`config.mk`:
```
export PLATFORM = ihp-sg13g2
export DESIGN_NAME = serdes_frame_packer
export DESIGN_NICKNAME = d
export VERILOG_FILES = /design/src/rtl/serdes_frame_packer.sv
export SDC_FILE = /design/constraint.sdc
export NUM_CORES = 1
export LEC_CHECK = 0
export ABC_AREA = 1
export BUFFER_PORTS_ARGS = -buffer_cell sg13g2_buf_2
export CAP_MARGIN = 20
export CORE_MARGIN = 25
export CORE_UTILIZATION = 50
export CTS_BUF_LIST = sg13g2_buf_8
export DETAILED_ROUTE_END_ITERATION = 7
export GPL_TIMING_DRIVEN = 0
export HOLD_SLACK_MARGIN = 0.02
export PLACE_DENSITY_LB_ADDON = 0.3
export SLEW_MARGIN = 40
export SYNTH_ARGS = -nofsm -noshare
export SYNTH_HDL_FRONTEND = slang
export SYNTH_SLANG_ARGS = --single-unit
```
`constraint.sdc`:
```
create_clock -name clk_i -period 1.62 [get_ports clk_i]
set_clock_uncertainty 0.05 [all_clocks]
set_input_delay 0.486 -clock clk_i [delete_from_list [all_inputs] [get_ports clk_i]]
set_output_delay 0.486 -clock clk_i [all_outputs]
set_load 0.03 [all_outputs]
```
`src/rtl/serdes_frame_packer.sv`:
```
// Buffers one payload frame and then emits it as SOF, length, payload and XOR checksum
// on a registered valid/ready stream feeding the serdes parallel input.
module serdes_frame_packer #(
    parameter int                    DATA_WIDTH = 8,
    parameter int                    MAX_LEN    = 16,
    parameter logic [DATA_WIDTH-1:0] SOF_WORD   = 'hA5
) (
    input  logic                  clk_i,
    input  logic                  rst_i,
    input  logic [DATA_WIDTH-1:0] data_i,
    input  logic                  valid_i,
    input  logic                  last_i,
    output logic                  ready_o,
    output logic [DATA_WIDTH-1:0] parallel_out_o,
    output logic                  valid_out_o,
    input  logic                  ready_in_i,
    output logic                  busy_o,
    output logic                  trunc_o,
    output logic [15:0]           frame_count_o
);
    localparam int CW = $clog2(MAX_LEN + 1);
    localparam int IW = (MAX_LEN > 1) ? $clog2(MAX_LEN) : 1;

    typedef enum logic [2:0] {COLLECT, SEND_SOF, SEND_LEN, SEND_PAY, SEND_CSUM} state_t;

    state_t                r_state, w_state_nxt;
    logic [DATA_WIDTH-1:0] r_buf [MAX_LEN];
    logic [CW-1:0]         r_count, r_idx;
    logic [DATA_WIDTH-1:0] r_csum;
    logic [DATA_WIDTH-1:0] r_out, w_out_nxt;
    logic                  r_vout, w_vout_nxt;
    logic                  r_trunc;
    logic [15:0]           r_frame_cnt;

    logic                  w_accept, w_hs, w_close, w_pay_last;
    logic [CW-1:0]         w_count_inc, w_idx_inc;

    assign ready_o        = (r_state == COLLECT) && !rst_i;
    assign w_accept       = valid_i && ready_o;
    assign w_hs           = r_vout && ready_in_i;
    assign w_count_inc    = r_count + 1'b1;
    assign w_idx_inc      = r_idx + 1'b1;
    assign w_close        = w_accept && (last_i || (w_count_inc == CW'(MAX_LEN)));
    assign w_pay_last     = (w_idx_inc == r_count);

    assign parallel_out_o = r_out;
    assign valid_out_o    = r_vout;
    assign busy_o         = (r_state != COLLECT) || (r_count != '0);
    assign trunc_o        = r_trunc;
    assign frame_count_o  = r_frame_cnt;

    // The next output word is chosen here so it is registered on the same edge the state moves.
    always_comb begin
        w_state_nxt = r_state;
        w_out_nxt   = r_out;
        w_vout_nxt  = r_vout;
        case (r_state)
            COLLECT: begin
                if (w_close) begin
                    w_state_nxt = SEND_SOF;
                    w_out_nxt   = SOF_WORD;
                    w_vout_nxt  = 1'b1;
                end
            end
            SEND_SOF: begin
                if (w_hs) begin
                    w_state_nxt = SEND_LEN;
                    w_out_nxt   = DATA_WIDTH'(r_count);
                end
            end
            SEND_LEN: begin
                if (w_hs) begin
                    w_state_nxt = SEND_PAY;
                    w_out_nxt   = r_buf[0];
                end
            end
            SEND_PAY: begin
                if (w_hs) begin
                    if (w_pay_last) begin
                        w_state_nxt = SEND_CSUM;
                        w_out_nxt   = r_csum;
                    end else begin
                        w_out_nxt   = r_buf[w_idx_inc[IW-1:0]];
                    end
                end
            end
            SEND_CSUM: begin
                if (w_hs) begin
                    w_state_nxt = COLLECT;
                    w_out_nxt   = '0;
                    w_vout_nxt  = 1'b0;
                end
            end
            default: begin
                w_state_nxt = COLLECT;
                w_out_nxt   = '0;
                w_vout_nxt  = 1'b0;
            end
        endcase
    end

    always_ff @(posedge clk_i) begin
        if (rst_i) begin
            r_state     <= COLLECT;
            r_count     <= '0;
            r_idx       <= '0;
            r_csum      <= '0;
            r_out       <= '0;
            r_vout      <= 1'b0;
            r_trunc     <= 1'b0;
            r_frame_cnt <= '0;
        end else begin
            r_state <= w_state_nxt;
            r_out   <= w_out_nxt;
            r_vout  <= w_vout_nxt;
            r_trunc <= w_close && !last_i;
            if (w_accept) begin
                r_count <= w_count_inc;
                r_csum  <= r_csum ^ data_i;
            end
            if (r_state == SEND_PAY && w_hs)
                r_idx <= w_idx_inc;
            if (r_state == SEND_CSUM && w_hs) begin
                r_count     <= '0;
                r_idx       <= '0;
                r_csum      <= '0;
                r_frame_cnt <= r_frame_cnt + 16'd1;
            end
        end
    end

    // Payload storage needs no reset; count gates what is ever read back.
    always_ff @(posedge clk_i) begin
        if (w_accept)
            r_buf[r_count[IW-1:0]] <= data_i;
    end
endmodule

```
`ihp-sg13g2_excerpts/config.mk`:
```
# Some lines of ihp-sg13g2/config.mk
# A value set with ?= is a default, which the design's own settings replace.
export DONT_USE_CELLS += \
sg13g2_lgcp_1 \
sg13g2_sighold \
sg13g2_slgcp_1 \
sg13g2_dfrbp_2
export IO_PLACER_V ?= Metal2
export IO_PLACER_H ?= Metal3
export CORE_MARGIN ?= 17.5
export PLACE_DENSITY ?= 0.65
export MIN_ROUTING_LAYER    ?= Metal2
export MAX_ROUTING_LAYER    ?= Metal5
```
`ihp-sg13g2_excerpts/tech.lef`:
```
# Some lines of ihp-sg13g2/lef/sg13g2_tech.lef
LAYER Metal2
  TYPE ROUTING ;
  DIRECTION VERTICAL ;
  PITCH 0.48 ;
  WIDTH 0.20 ;
END Metal2
LAYER Metal3
  TYPE ROUTING ;
  DIRECTION HORIZONTAL ;
  PITCH 0.42 ;
  WIDTH 0.20 ;
END Metal3
LAYER Metal4
  TYPE ROUTING ;
  DIRECTION VERTICAL ;
  PITCH 0.48 ;
  WIDTH 0.20 ;
END Metal4
LAYER Metal5
  TYPE ROUTING ;
  DIRECTION HORIZONTAL ;
  PITCH 0.42 ;
  WIDTH 0.20 ;
END Metal5
# Some lines of ihp-sg13g2/lef/sg13g2_stdcell.lef
SITE CoreSite
  CLASS CORE ;
  SIZE 0.48 BY 3.78 ;
END CoreSite
```
`ihp-sg13g2_excerpts/setRC.tcl`:
```
# Some lines of ihp-sg13g2/setRC.tcl
# Resistance in kohm and capacitance in pF, per um of wire. Final timing uses extracted values instead.
set_layer_rc -layer Metal2 -resistance 2.53519E-03 -capacitance 1.69121E-04
set_layer_rc -layer Metal3 -resistance 1.54329E-03 -capacitance 1.82832E-04
set_layer_rc -layer Metal4 -resistance 6.31424E-04 -capacitance 1.66454E-04
set_layer_rc -layer Metal5 -resistance 6.84051E-04 -capacitance 8.57431E-05
set_wire_rc -signal -resistance 2.07259E-03 -capacitance 1.73072E-04
set_wire_rc -clock -resistance 2.48603E-03 -capacitance 1.44812E-04
```
`ihp-sg13g2_excerpts/cells.lib`:
```
/* Parts of the Liberty data used for synthesis and timing (excerpt, values as in the source). It
   holds, for a selection of cell families, the type with the most total area after synthesis of run
   1. Some cells of the worst setup path after layout of run 1 are included. Delay tables are given
   for some arcs of that path, cut to the rows and columns near its slews and loads. Where several
   tables fit an arc's edges, the slowest sets its delay; tables that set no delay on this path are
   left out. Everything else is left out. */
/* ihp-sg13g2/lib/sg13g2_stdcell_typ_1p20V_25C.lib */
library (sg13g2_stdcell_typ_1p20V_25C) {
  delay_model : table_lookup;
  capacitive_load_unit (1,pf);
  leakage_power_unit : "1pW";
  time_unit : "1ns";
  voltage_unit : "1V";
  nom_temperature : 25;
  nom_voltage : 1.2;
  operating_conditions (sg13g2_stdcell_typ_1p20V_25C) {
    process : 1;
    temperature : 25;
    voltage : 1.2;
  }
  lu_table_template (TIMING_DELAY_7x7ds1) {
    variable_1 : input_net_transition;
    variable_2 : total_output_net_capacitance;
  }
  cell (sg13g2_buf_8) {
    area : 23.5872;
    pin (X) {
      direction : "output";
      function : "A";
      max_capacitance : 2.4;
      timing () {
        related_pin : "A";
        timing_sense : positive_unate;
        timing_type : combinational;
        cell_fall (TIMING_DELAY_7x7ds1) {
          index_1 ("0.0186, 0.0966");
          index_2 ("0.001, 0.1872, 0.312");
          values ( \
            "0.0630408, 0.128584, 0.164302", \
            "0.100198, 0.166951, 0.202729" \
          );
        }
      }
    }
    pin (A) {
      direction : "input";
      capacitance : 0.00856578;
    }
  }
  cell (sg13g2_dfrbpq_1) {
    area : 48.9888;
    cell_leakage_power : 510.516;
    pin (Q) {
      direction : "output";
      function : "IQ";
      max_capacitance : 0.3;
    }
    pin (CLK) {
      direction : "input";
      capacitance : 0.00276968;
    }
    pin (D) {
      direction : "input";
      capacitance : 0.00141962;
    }
    pin (RESET_B) {
      direction : "input";
      capacitance : 0.00508666;
    }
    ff (IQ,IQN) {
      clear : "RESET_B'";
      clocked_on : "CLK";
      next_state : "D";
    }
  }
  cell (sg13g2_nand2_1) {
    area : 7.2576;
    cell_leakage_power : 81.2456;
    pin (Y) {
      direction : "output";
      function : "!(A*B)";
      max_capacitance : 0.3;
    }
    pin (A) {
      direction : "input";
      capacitance : 0.00288593;
    }
    pin (B) {
      direction : "input";
      capacitance : 0.00297812;
    }
  }
  cell (sg13g2_nand2_2) {
    area : 10.8864;
    pin (Y) {
      direction : "output";
      function : "!(A*B)";
      max_capacitance : 0.6;
      timing () {
        related_pin : "B";
        timing_sense : negative_unate;
        timing_type : combinational;
        cell_fall (TIMING_DELAY_7x7ds1) {
          index_1 ("0.0186, 0.0966, 0.174");
          index_2 ("0.001, 0.0468");
          values ( \
            "0.0335398, 0.133185", \
            "0.0573555, 0.170153", \
            "0.0707263, 0.201703" \
          );
        }
      }
    }
    pin (A) {
      direction : "input";
      capacitance : 0.00559162;
    }
    pin (B) {
      direction : "input";
      capacitance : 0.00571313;
    }
  }
  cell (sg13g2_nor2_1) {
    area : 7.2576;
    pin (Y) {
      direction : "output";
      function : "!(A+B)";
      max_capacitance : 0.3;
      timing () {
        related_pin : "A";
        timing_sense : negative_unate;
        timing_type : combinational;
        cell_rise (TIMING_DELAY_7x7ds1) {
          index_1 ("0.0186, 0.0966");
          index_2 ("0.001, 0.0234");
          values ( \
            "0.0419479, 0.172917", \
            "0.0656106, 0.20404" \
          );
        }
      }
    }
    pin (A) {
      direction : "input";
      capacitance : 0.00304068;
    }
    pin (B) {
      direction : "input";
      capacitance : 0.00291906;
    }
  }
  cell (sg13g2_o21ai_1) {
    area : 9.072;
    cell_leakage_power : 126.64;
    pin (Y) {
      direction : "output";
      function : "!((A1+A2)*B1)";
      max_capacitance : 0.3;
    }
    pin (A1) {
      direction : "input";
      capacitance : 0.00337155;
    }
    pin (A2) {
      direction : "input";
      capacitance : 0.0033406;
    }
    pin (B1) {
      direction : "input";
      capacitance : 0.00320963;
    }
  }
  cell (sg13g2_xnor2_1) {
    area : 14.5152;
    pin (Y) {
      direction : "output";
      function : "!(A^B)";
      max_capacitance : 0.3;
      timing () {
        related_pin : "A";
        timing_sense : positive_unate;
        timing_type : combinational;
        when : "B";
        cell_fall (TIMING_DELAY_7x7ds1) {
          index_1 ("0.0186, 0.0966");
          index_2 ("0.001, 0.0234, 0.039");
          values ( \
            "0.071193, 0.16795, 0.232227", \
            "0.106734, 0.203694, 0.26812" \
          );
        }
      }
    }
    pin (A) {
      direction : "input";
      capacitance : 0.00562179;
    }
    pin (B) {
      direction : "input";
      capacitance : 0.00508831;
    }
  }
}
```
# Use of the excerpt's cells after synthesis of run 1
synth_cells_by_type:
  columns: ["lib_cell", "n", "total_area_um2"]
  rows:
  - ["dfrbpq_1", 175, 8573.0]
  - ["o21ai_1", 149, 1351.7]
  - ["nand2_1", 159, 1154.0]
  - ["nor2_1", 46, 333.8]
  - ["xnor2_1", 6, 87.1]
  - ["nand2_2", 4, 43.5]
  - ["types not in the excerpt (22)", 342, 3076.7]
  - ["all cells", 881, 14619.9]

# Worst setup path after layout of run 1, arc by arc
# Extracted parasitics: loads include the wires, and delays are computed at the effective capacitance, not at the whole load.
layout_path_start:
  path_kind: "reg2reg"
  launch_clk_at_ns: 0.3020
layout_arcs:
  columns: ["lib_cell", "arc", "edge_in_out", "wire_delay_in_ns", "input_slew_ns", "load_cap_pF", "arc_delay_ns"]
  rows:
  - ["dfrbpq_2", "CLK to Q", "rise to rise", 0.0000, 0.0256, 0.0338, 0.2218]
  - ["nand2_2", "A to Y", "rise to fall", 0.0007, 0.0793, 0.0144, 0.0780]
  - ["xnor2_1", "A to Y", "fall to fall", 0.0001, 0.0618, 0.0035, 0.1018]
  - ["buf_2", "A to X", "fall to fall", 0.0000, 0.0442, 0.0203, 0.0988]
  - ["buf_8", "A to X", "fall to fall", 0.0005, 0.0434, 0.0513, 0.0920]
  - ["xnor2_1", "B to Y", "fall to rise", 0.0001, 0.0342, 0.0084, 0.0974]
  - ["nand3_1", "B to Y", "rise to fall", 0.0001, 0.1026, 0.0037, 0.0980]
  - ["nor2_1", "A to Y", "fall to rise", 0.0000, 0.0628, 0.0068, 0.0902]
  - ["nand2_2", "B to Y", "rise to fall", 0.0001, 0.0751, 0.0275, 0.1134]
  - ["buf_2", "A to X", "fall to fall", 0.0010, 0.1004, 0.0133, 0.1154]
  - ["buf_8", "A to X", "fall to fall", 0.0001, 0.0347, 0.0233, 0.0785]
  - ["o21ai_1", "B1 to Y", "fall to rise", 0.0003, 0.0244, 0.0087, 0.0550]
  - ["nand3_1", "A to Y", "rise to fall", 0.0001, 0.1231, 0.0082, 0.1241]
  - ["a21oi_1", "A2 to Y", "fall to rise", 0.0001, 0.1018, 0.0046, 0.1062]
layout_capture:
  arrival_time_ns: 1.7760
  t_required_ns: 1.7490
  path_slack_ns: -0.0270

==> flow_metrics.tcl, run 1 <==
set metrics [dict create \
    grt_use_total 0.0959 \
    synthCells 881 \
    detail_route.wl_per_cell_um 27.9 \
    postRouteAntennaNets 0 \
    fmax_ghz 0.607 \
    finalCritPeriodShare 1.02 \
    metal4_length_mm 2.63 \
    setup_viol 3 \
    internal-power_mw 9.26 \
    synth_top_area_cell "dfrbpq_1" \
    portBuffers 40 \
    cts_made_buffers 49 \
    placementRows 44 \
    first_global_vias 7533 \
    taps 0 \
    violations "fanout limit, setup timing" \
    ctsHoldBuffers 0 \
    dieArea_um2 48800 \
    gp_congestion 0.532 \
    routed_wl_mm 35.8 \
    ir_drop_uv 14500 \
    min_period_ns 1.65 \
    hold_ws_ns 0.239 \
    final.setup.worst_slack_ns -0.0270 \
    synth_comb_area_leader "simple AND/OR/NAND/NOR gates" \
    synthSimpleGateAreaFrac 0.188 \
    synth_compound_area_frac 0.170 \
    cts_sinks 175 \
    slew_headroom 0.861 \
    cp_slowest_cell "dfrbpq_2" \
    synth_seq_cells 175 \
    antenna_found_initial 0 \
    die_x_um 221 \
    clkTransAtPathRegs_ns 0.03 \
    synth_ff_type "dfrbpq_1" \
    insertion_delay_ns 0.31 \
    drv_fanout 1 \
    first_pass_iters 5 \
    start_util 0.516 \
    cts_buffer_depth 3 \
    grt_max_degree 17 \
    hpwl_mm 25.5 \
    drt_iter0_markers 596 \
    cts_tree "done" \
    ys_warn_count 1 \
    synthMuxAreaShare 0 \
    drive_gt1_frac 0.170 \
    hold_path_class "flop to flop" \
    area_growth_pct 29.8 \
    worst-path-max-fanout 6 \
    status "finished with violations" \
    wirelength_metal2_mm 17.5 \
    synth_top_area_share 0.586 \
    layout.nets 1286 \
    wl_metal3_mm 15.6 \
    die_h_um 221 \
    overflow 0 \
    pwr-share-clk 0.302 \
    vias 7849 \
    crit_arrival_ns 1.78 \
    cap_viol_max_count 0 \
    yosysMostFrequentCell "dfrbpq_1" \
    htreeDepth 5 \
    grt_pass1_wl_mm 52.9 \
    cellLeakagePower_nw 699 \
    slowest_delay_ns 0.22 \
    synthDistinctLibCells 28 \
    post-route-util 0.670 \
    ios 41 \
    rsz0062_at_grt "true" \
    pwr-share-comb 0.133 \
    clockRootBuffer "buf_8" \
    finalHoldViolCount 0 \
    synth_area_um2 14600 \
    worstPathRequired_ns 1.75 \
    endpoint_kind "flop" \
    place_ws_ns -0.629 \
    viasPerCell 6.10 \
    ys_seq_area_frac 0.586 \
    avgSynthCellArea_um2 16.6 \
    p_sw_mw 2.46 \
    synthXorXnorAreaFrac 0.00794 \
    worst_pin_slew_ns 0.350 \
    swShare 0.210 \
    seqPwrFrac 0.565 \
    synth_area_leaders "dfrbpq_1, o21ai_1, nand2_1, a22oi_1, nand3_1" \
    drc_errors 0 \
    path_cells "nand2_2 > xnor2_1 > buf_2 > buf_8 > xnor2_1 > nand3_1 > nor2_1 > nand2_2 > buf_2 > buf_8 > o21ai_1 > nand3_1 > a21oi_1" \
    critical_path_class "flop to flop" \
    highest_layer "Metal5" \
    coreArea_um2 28300 \
    p_per_area_nw_per_um2 618 \
    report.final.slew_viol_count 0 \
    power_mw 11.7 \
    synth_common_cells "dfrbpq_1, nand2_1, o21ai_1" \
    start_kind "flop" \
    diodes 0 \
]
==> sequential cells by signal (all words and copies together), names as in the netlist, 3 cells and up <==
name,flops
frame_count_o,16
parallel_out_o,8
r_buf,128
r_count,5
r_csum,8
r_idx,5
r_state,3
==> worst paths after layout <==
check | from | to | slack [ns] | cells after the start
max | r_idx[0]$_SDFFE_PP0P_ | parallel_out_o[6]$_SDFFE_PP0P_ | -0.03 | 13
min reg2reg | r_buf[11][1]$_DFFE_PP_ | r_buf[11][1]$_DFFE_PP_ | 0.24 | 2
min | r_buf[11][1]$_DFFE_PP_ | r_buf[11][1]$_DFFE_PP_ | 0.24 | 2
max reg2reg | r_idx[0]$_SDFFE_PP0P_ | parallel_out_o[6]$_SDFFE_PP0P_ | -0.03 | 13
==> metrics by stage <==
step | std cells | TNS (ns) | instance area [um2]
2_1_floorplan | 1055 | -0.0395 | 15900
3_3_place_gp | 1095 | -36.19 | 16300
3_5_place_dp | 1145 | -61.86 | 16600
4_1_cts | 1245 | 0 | 18500
5_1_grt | 1286 | -0.897 | 19000
6_report | 1286 | -0.0544 | 19000
==> what timing repair did <==
| action | in CTS | in global routing |
|---|---|---|
| setup buffers | 42 | 44 |
| gates resized for setup | 98 | 36 |
| pin swaps | 25 | 27 |
| endpoints found under the setup margin | 155 | 134 |
==> final cells by class <==
class | count | area, um2
Inverter | 50 | 301
Buffer | 47 | 388
Tie cell | 175 | 1270
Multi-Input combinational cell | 600 | 5480
Clock inverter | 15 | 81.6
Clock buffer | 49 | 1160
Fill cell | 1351 | 9370
Timing Repair Buffer | 175 | 1710
Sequential cell | 175 | 8590
==> power groups by stage <==
| stage | sequential, mW | combinational [mW] | clock (mW) |
|---|---|---|---|
| global placement | 6.63 | 1.21 | 0 |
| floorplan | 6.65 | 0.780 | 0 |
| detailed placement | 6.64 | 1.27 | 0 |
| global route | 6.64 | 1.71 | 3.74 |
| finish | 6.62 | 1.56 | 3.54 |
| CTS | 6.60 | 1.38 | 3.55 |
==> metal layers <==
layer,vias up,GRT usage
Metal1,3840,-
Metal3,394,0.153
Metal4,6,0.00235
Metal2,3609,0.237
Metal5,-,0
==> cells in the final DEF, fill, tap and decap left out, types with 13 or more instances in the layout <==
master	n
tiehi	175
dfrbpq_1	165
o21ai_1	149
nand2_1	139
buf_1	118
buf_2	77
buf_8	62
a22oi_1	62
inv_1	57
nand3_1	54
nor2_1	39
a21oi_1	39
nor3_1	30
nand2_2	24
nor2_2	13
buf_4	13
==> worst max-delay path, delay by kind of cell (launching register included) <==
kind / cells / cell delay, ns
AO/OA/AOI/OAI: 2 / 0.17
flip-flops: 1 / 0.22
XOR/XNOR: 2 / 0.20
buffers and inverters: 4 / 0.39
AND/OR/NAND/NOR: 5 / 0.50
==> cell families after synthesis <==
family,after synthesis
and+or+nand+nor,334
DFF,175
AOI/OAI and AO/OA,258
xor gates and xnor gates,8
other,1
buffers and inverters,105
No activity file was read; power rests on OpenSTA's default activity.
==> inputs of run 2 (changes only) <==
--- a/config.mk
+++ b/config.mk
@@ -12,7 +12,6 @@
 export CORE_UTILIZATION = 50
 export CTS_BUF_LIST = sg13g2_buf_8
 export DETAILED_ROUTE_END_ITERATION = 7
-export GPL_TIMING_DRIVEN = 0
 export HOLD_SLACK_MARGIN = 0.02
 export PLACE_DENSITY_LB_ADDON = 0.3
 export SLEW_MARGIN = 40
==> flow_metrics.tcl, run 2 (synthesized netlist as in run 1, its figures left out) <==
set metrics [dict create \
    status "finished with violations" \
    violations "fanout limit" \
    setup_viol 0 \
    ir_drop_uv 24900 \
    finalHoldViolCount 0 \
    cts_buffer_depth 3 \
    insertion_delay_ns 0.31 \
    endpoint_kind "flop" \
    dieArea_um2 48800 \
    r2r-start "r_idx[0]$_SDFFE_PP0P_" \
    drive_gt1_frac 0.138 \
    start_util 0.516 \
    top_usage_layer "Metal2" \
    grt_pass1_wl_mm 46.2 \
    gp_congestion 0.522 \
    finalCritPeriodShare 0.932 \
    r2r_cells 10 \
    crit_arrival_ns 1.65 \
    die_x_um 221 \
    htreeDepth 5 \
    startpoint "r_idx[0]$_SDFFE_PP0P_" \
    cellLeakagePower_nw 728 \
    min_period_ns 1.51 \
    start_kind "flop" \
    slew_headroom 0.869 \
    drt_iter0_markers 411 \
    clockRootBuffer "buf_8" \
    metal4_length_um 970 \
    hpwl_mm 22.2 \
    taps 0 \
    drv_fanout 1 \
    cts_made_buffers 49 \
    critical_path_class "flop to flop" \
    gr-usage-metal4 0.000996 \
    antenna_found_initial 0 \
    area_growth_pct 25.2 \
    grt_use_total 0.0815 \
    r2r_slack_ns 0.11 \
    largest_reg_flops 128 \
    diodes 0 \
    portBuffers 40 \
    worst-path-max-fanout 8 \
    worst_pin_slew_ns 0.328 \
    place_ws_ns -0.0548 \
    routed_wl_mm 29.3 \
    die_h_um 221 \
    placementRows 44 \
    cts_tree "done" \
    first_global_vias 7103 \
    vias 7081 \
    clkTransAtPathRegs_ns 0.03 \
    postRouteAntennaNets 0 \
    post-route-util 0.646 \
    overflow 0 \
    cts_sinks 175 \
    fmax_ghz 0.662 \
    worstPathRequired_ns 1.75 \
    viasPerCell 5.73 \
    wl_metal3_mm 12.9 \
    rr_endpoint "parallel_out_o[7]$_SDFFE_PP0P_" \
    report.final.slew_viol_count 0 \
    drc_errors 0 \
    coreArea_um2 28300 \
    use_metal2 0.204 \
    p_per_area_nw_per_um2 625 \
    grt_max_degree 17 \
    wirelength_metal2_mm 15.4 \
    layout_common_cells "tiehi, dfrbpq_1, nand2_1" \
    setup_tns_ns 0 \
    layout.nets 1235 \
    ios 41 \
    hold_path_class "flop to flop" \
    final_common_cell "tiehi" \
    detail_route.wl_per_cell_um 23.7 \
    cap_viol_max_count 0 \
    first_pass_iters 4 \
    use_metal3 0.129 \
    worstSetupEndpoint "parallel_out_o[7]$_SDFFE_PP0P_" \
    final.setup.worst_slack_ns 0.109 \
]
==> run 2: cell types whose count changed in the layout (fill, tap and decap cells not counted), moves of 4 or more <==
cell / before / now
nor2_1: 39 / 43
nor2_2: 13 / 9
nand2_1: 139 / 155
buf_8: 62 / 56
inv_1: 57 / 61
nand2_2: 24 / 8
buf_1: 118 / 83
buf_2: 77 / 73
buf_4: 13 / 8
==> run 2: critical path, cell delays in order, from the launching register on <==
cell and delay, ns:
dfrbpq_2 0.22, nand2_2 0.07, xnor2_1 0.16, buf_2 0.18, buf_1 0.20, nand4_1 0.14
o21ai_1 0.07, a21oi_1 0.09, nand2b_1 0.11, nand2b_1 0.06, a21oi_1 0.06
==> run 2: routing by layer <==
layer	up-vias	part of all wire
Metal1	3698	-
Metal4	6	0.033
Metal2	3225	0.53
Metal3	152	0.44
Metal5	-	0.0021
==> run 2: layout make-up <==
cell class / instances / area, um2
inverter: 50 / 283
timing repair buffer: 171 / 1550
fill: 1410 / 10000
clock inverter: 15 / 81.6
clock buffer: 49 / 1160
sequential: 175 / 8590
multi-input combinational: 600 / 5390
tie: 175 / 1270
==> run 2: how the worst min path moves through the flow <==
stage / startpoint / endpoint / slack (ns) / cells past startpoint
after floorplan: r_csum[6]$_SDFFE_PP0P_ / r_csum[6]$_SDFFE_PP0P_ / 0.21 / 2
after global placement: r_csum[6]$_SDFFE_PP0P_ / r_csum[6]$_SDFFE_PP0P_ / 0.23 / 2
after detailed placement: r_buf[7][2]$_DFFE_PP_ / r_buf[7][2]$_DFFE_PP_ / 0.23 / 2
after CTS: r_buf[6][3]$_DFFE_PP_ / r_buf[6][3]$_DFFE_PP_ / 0.24 / 2
after global routing: last_i / trunc_o$_SDFF_PP0_ / 0.22 / 2
final: r_buf[8][4]$_DFFE_PP_ / r_buf[8][4]$_DFFE_PP_ / 0.24 / 2
==> run 2: what timing repair did <==
action / in CTS / in global routing
hold buffers: 0 / 0
pin swaps: 0 / 11
setup endpoints to repair: 1 / 22
setup buffers: 0 / 12
gates resized for setup: 3 / 16
cloned: 0 / 0
==> run 2: power breakdown <==
part / internal, mW / switching, mW
Sequential: 6.42 / 0.190
Clock: 2.24 / 1.29
Combinational: 0.471 / 0.843
==> run 2: metrics by stage <==
stage	hold slack [ns]	area [um2]	total power, mW	instances
2_1_floorplan	0.214	15900	7.43	1055
3_3_place_gp	0.226	16900	7.87	1159
3_5_place_dp	0.232	16900	7.90	1159
4_1_cts	0.240	18200	11.4	1223
5_1_grt	0.216	18300	11.8	1235
6_report	0.238	18300	11.5	1235
==> inputs of run 3 (changes only) <==
--- a/config.mk
+++ b/config.mk
@@ -9,7 +9,7 @@
 export BUFFER_PORTS_ARGS = -buffer_cell sg13g2_buf_2
 export CAP_MARGIN = 20
 export CORE_MARGIN = 25
-export CORE_UTILIZATION = 50
+export CORE_UTILIZATION = 45
 export CTS_BUF_LIST = sg13g2_buf_8
 export DETAILED_ROUTE_END_ITERATION = 7
 export HOLD_SLACK_MARGIN = 0.02
==> flow_metrics.tcl, run 3 (synthesized netlist as in run 1, its figures left out) <==
set metrics [dict create \
    grt_max_degree 17 \
    ios 41 \
    drc_errors 0 \
    final.setup.worst_slack_ns 0.103 \
    layout.nets 1235 \
    fmax_ghz 0.659 \
    cts_made_buffers 49 \
    hpwl_mm 22.2 \
    cap_viol_max_count 0 \
    place_ws_ns -0.0470 \
    metal4_length_um 810 \
    fill_cells 1759 \
    seq_area_um2 8580 \
    coreArea_um2 31900 \
    die_h_um 230 \
    worst-path-max-fanout 4 \
    slew_headroom 0.844 \
    wl_metal3_mm 13.1 \
    largest_reg_flops 128 \
    portBuffers 40 \
    cellLeakagePower_nw 934 \
    status "finished with violations" \
    taps 0 \
    dieArea_um2 53000 \
    violations "fanout limit" \
    cp_slowest_cell "dfrbpq_1" \
    htreeDepth 5 \
    multi_input_comb_area_um2 5390 \
    antenna_found_initial 0 \
    worstPathRequired_ns 1.08 \
    setup_viol 0 \
    finalCritPeriodShare 0.937 \
    report.final.slew_viol_count 0 \
    first_global_vias 7027 \
    gp_congestion 0.534 \
    finalHoldViolCount 0 \
    start_util 0.458 \
    start_kind "flop" \
    endpoint_kind "output port" \
    area_growth_pct 25.4 \
    clkTransAtPathRegs_ns 0.03 \
    die_x_um 230 \
    cts_buffer_depth 3 \
    grt_pass1_wl_mm 44.9 \
    insertion_delay_ns 0.31 \
    power_mw 11.4 \
    first_pass_iters 4 \
    placementRows 47 \
    diodes 0 \
    vias 7012 \
    critical_path_class "flop to output port" \
    drv_fanout 1 \
    wirelength_metal2_mm 15.1 \
    path_cells "nor2_2 > nand2_2 > inv_2 > nand3_1 > buf_4" \
    routed_wl_mm 29.0 \
    crit_arrival_ns 0.98 \
    overflow 0 \
    detail_route.wl_per_cell_um 23.5 \
    drive_gt1_frac 0.140 \
    worst_pin_slew_ns 0.391 \
    p_per_area_nw_per_um2 623 \
    final_common_cell "tiehi" \
    clockRootBuffer "buf_8" \
    viasPerCell 5.68 \
    min_period_ns 1.52 \
    postRouteAntennaNets 0 \
    cts_tree "done" \
    layout_common_cells "tiehi, dfrbpq_1, nand2_1" \
    drt_iter0_markers 349 \
    grt_use_total 0.0735 \
    hold_path_class "flop to flop" \
    cts_sinks 175 \
    slowest_delay_ns 0.22 \
    ir_drop_uv 7900 \
]
run 3: cell types whose count changed in the layout (fill, tap and decap cells not counted):
cell,change
a21oi_1,-1
a21oi_2,+1
buf_1,-2
buf_2,-8
buf_4,+13
buf_8,-3
dfrbpq_1,+3
dfrbpq_2,-3
inv_1,-1
inv_2,+1
nand2_1,-1
nand2_2,+1
run 3: worst paths after layout:
path              slack, ns                     from                        endpoint  cells after the start
setup / recovery       0.10  r_state[0]$_SDFFE_PP0P_                          busy_o                      5
setup reg to reg       0.12    r_idx[0]$_SDFFE_PP0P_  parallel_out_o[6]$_SDFFE_PP0P_                     10
hold / removal         0.24   r_buf[10][1]$_DFFE_PP_          r_buf[10][1]$_DFFE_PP_                      2
hold reg to reg        0.24   r_buf[10][1]$_DFFE_PP_          r_buf[10][1]$_DFFE_PP_                      2
run 3: what timing repair did:
item,in CTS,in global routing
pin swaps,0,9
hold buffers,0,0
endpoints found under the setup margin,7,16
setup buffers,0,3
cloned,0,0
gates resized for setup,3,26
run 3: power breakdown:
part	internal, mW	total [mW]	switching, mW
logic	0.462	1.30	0.834
clock network	2.24	3.53	1.28
registers	6.42	6.61	0.198
run 3: cell type report:
| cell class | count | share of cell area |
|---|---|---|
| timing repair buffer | 171 | 0.0860 |
| inverter | 50 | 0.0155 |
| clock inverter | 15 | 0.00445 |
| sequential | 175 | 0.468 |
| clock buffer | 49 | 0.0630 |
| tie | 175 | 0.0692 |
| multi-input combinational | 600 | 0.294 |
run 3: per-stage QoR:
step           hold slack, ns  utilization  instances  setup TNS [ns]  instance area (um2)
6_report                0.238        0.575       1235               0                18300
5_1_grt                 0.232        0.575       1235        -0.00876                18300
4_1_cts                 0.239        0.571       1232               0                18200
3_5_place_dp            0.232        0.532       1168          -0.359                17000
2_1_floorplan           0.214            -       1055         -0.0395                15900
3_3_place_gp            0.223        0.532       1168          -0.102                17000
run 3: critical path, delay by kind of cell, from the launching register on:
kind | cells | cell delay, ns
flip-flops | 1 | 0.22
buffers and inverters | 2 | 0.17
AND/OR/NAND/NOR | 3 | 0.28
run 3: layer usage:
metal | GRT usage | share of wire
Metal5 | 0 | 0
Metal2 | 0.176 | 0.52
Metal4 | 0.00201 | 0.028
Metal3 | 0.122 | 0.45
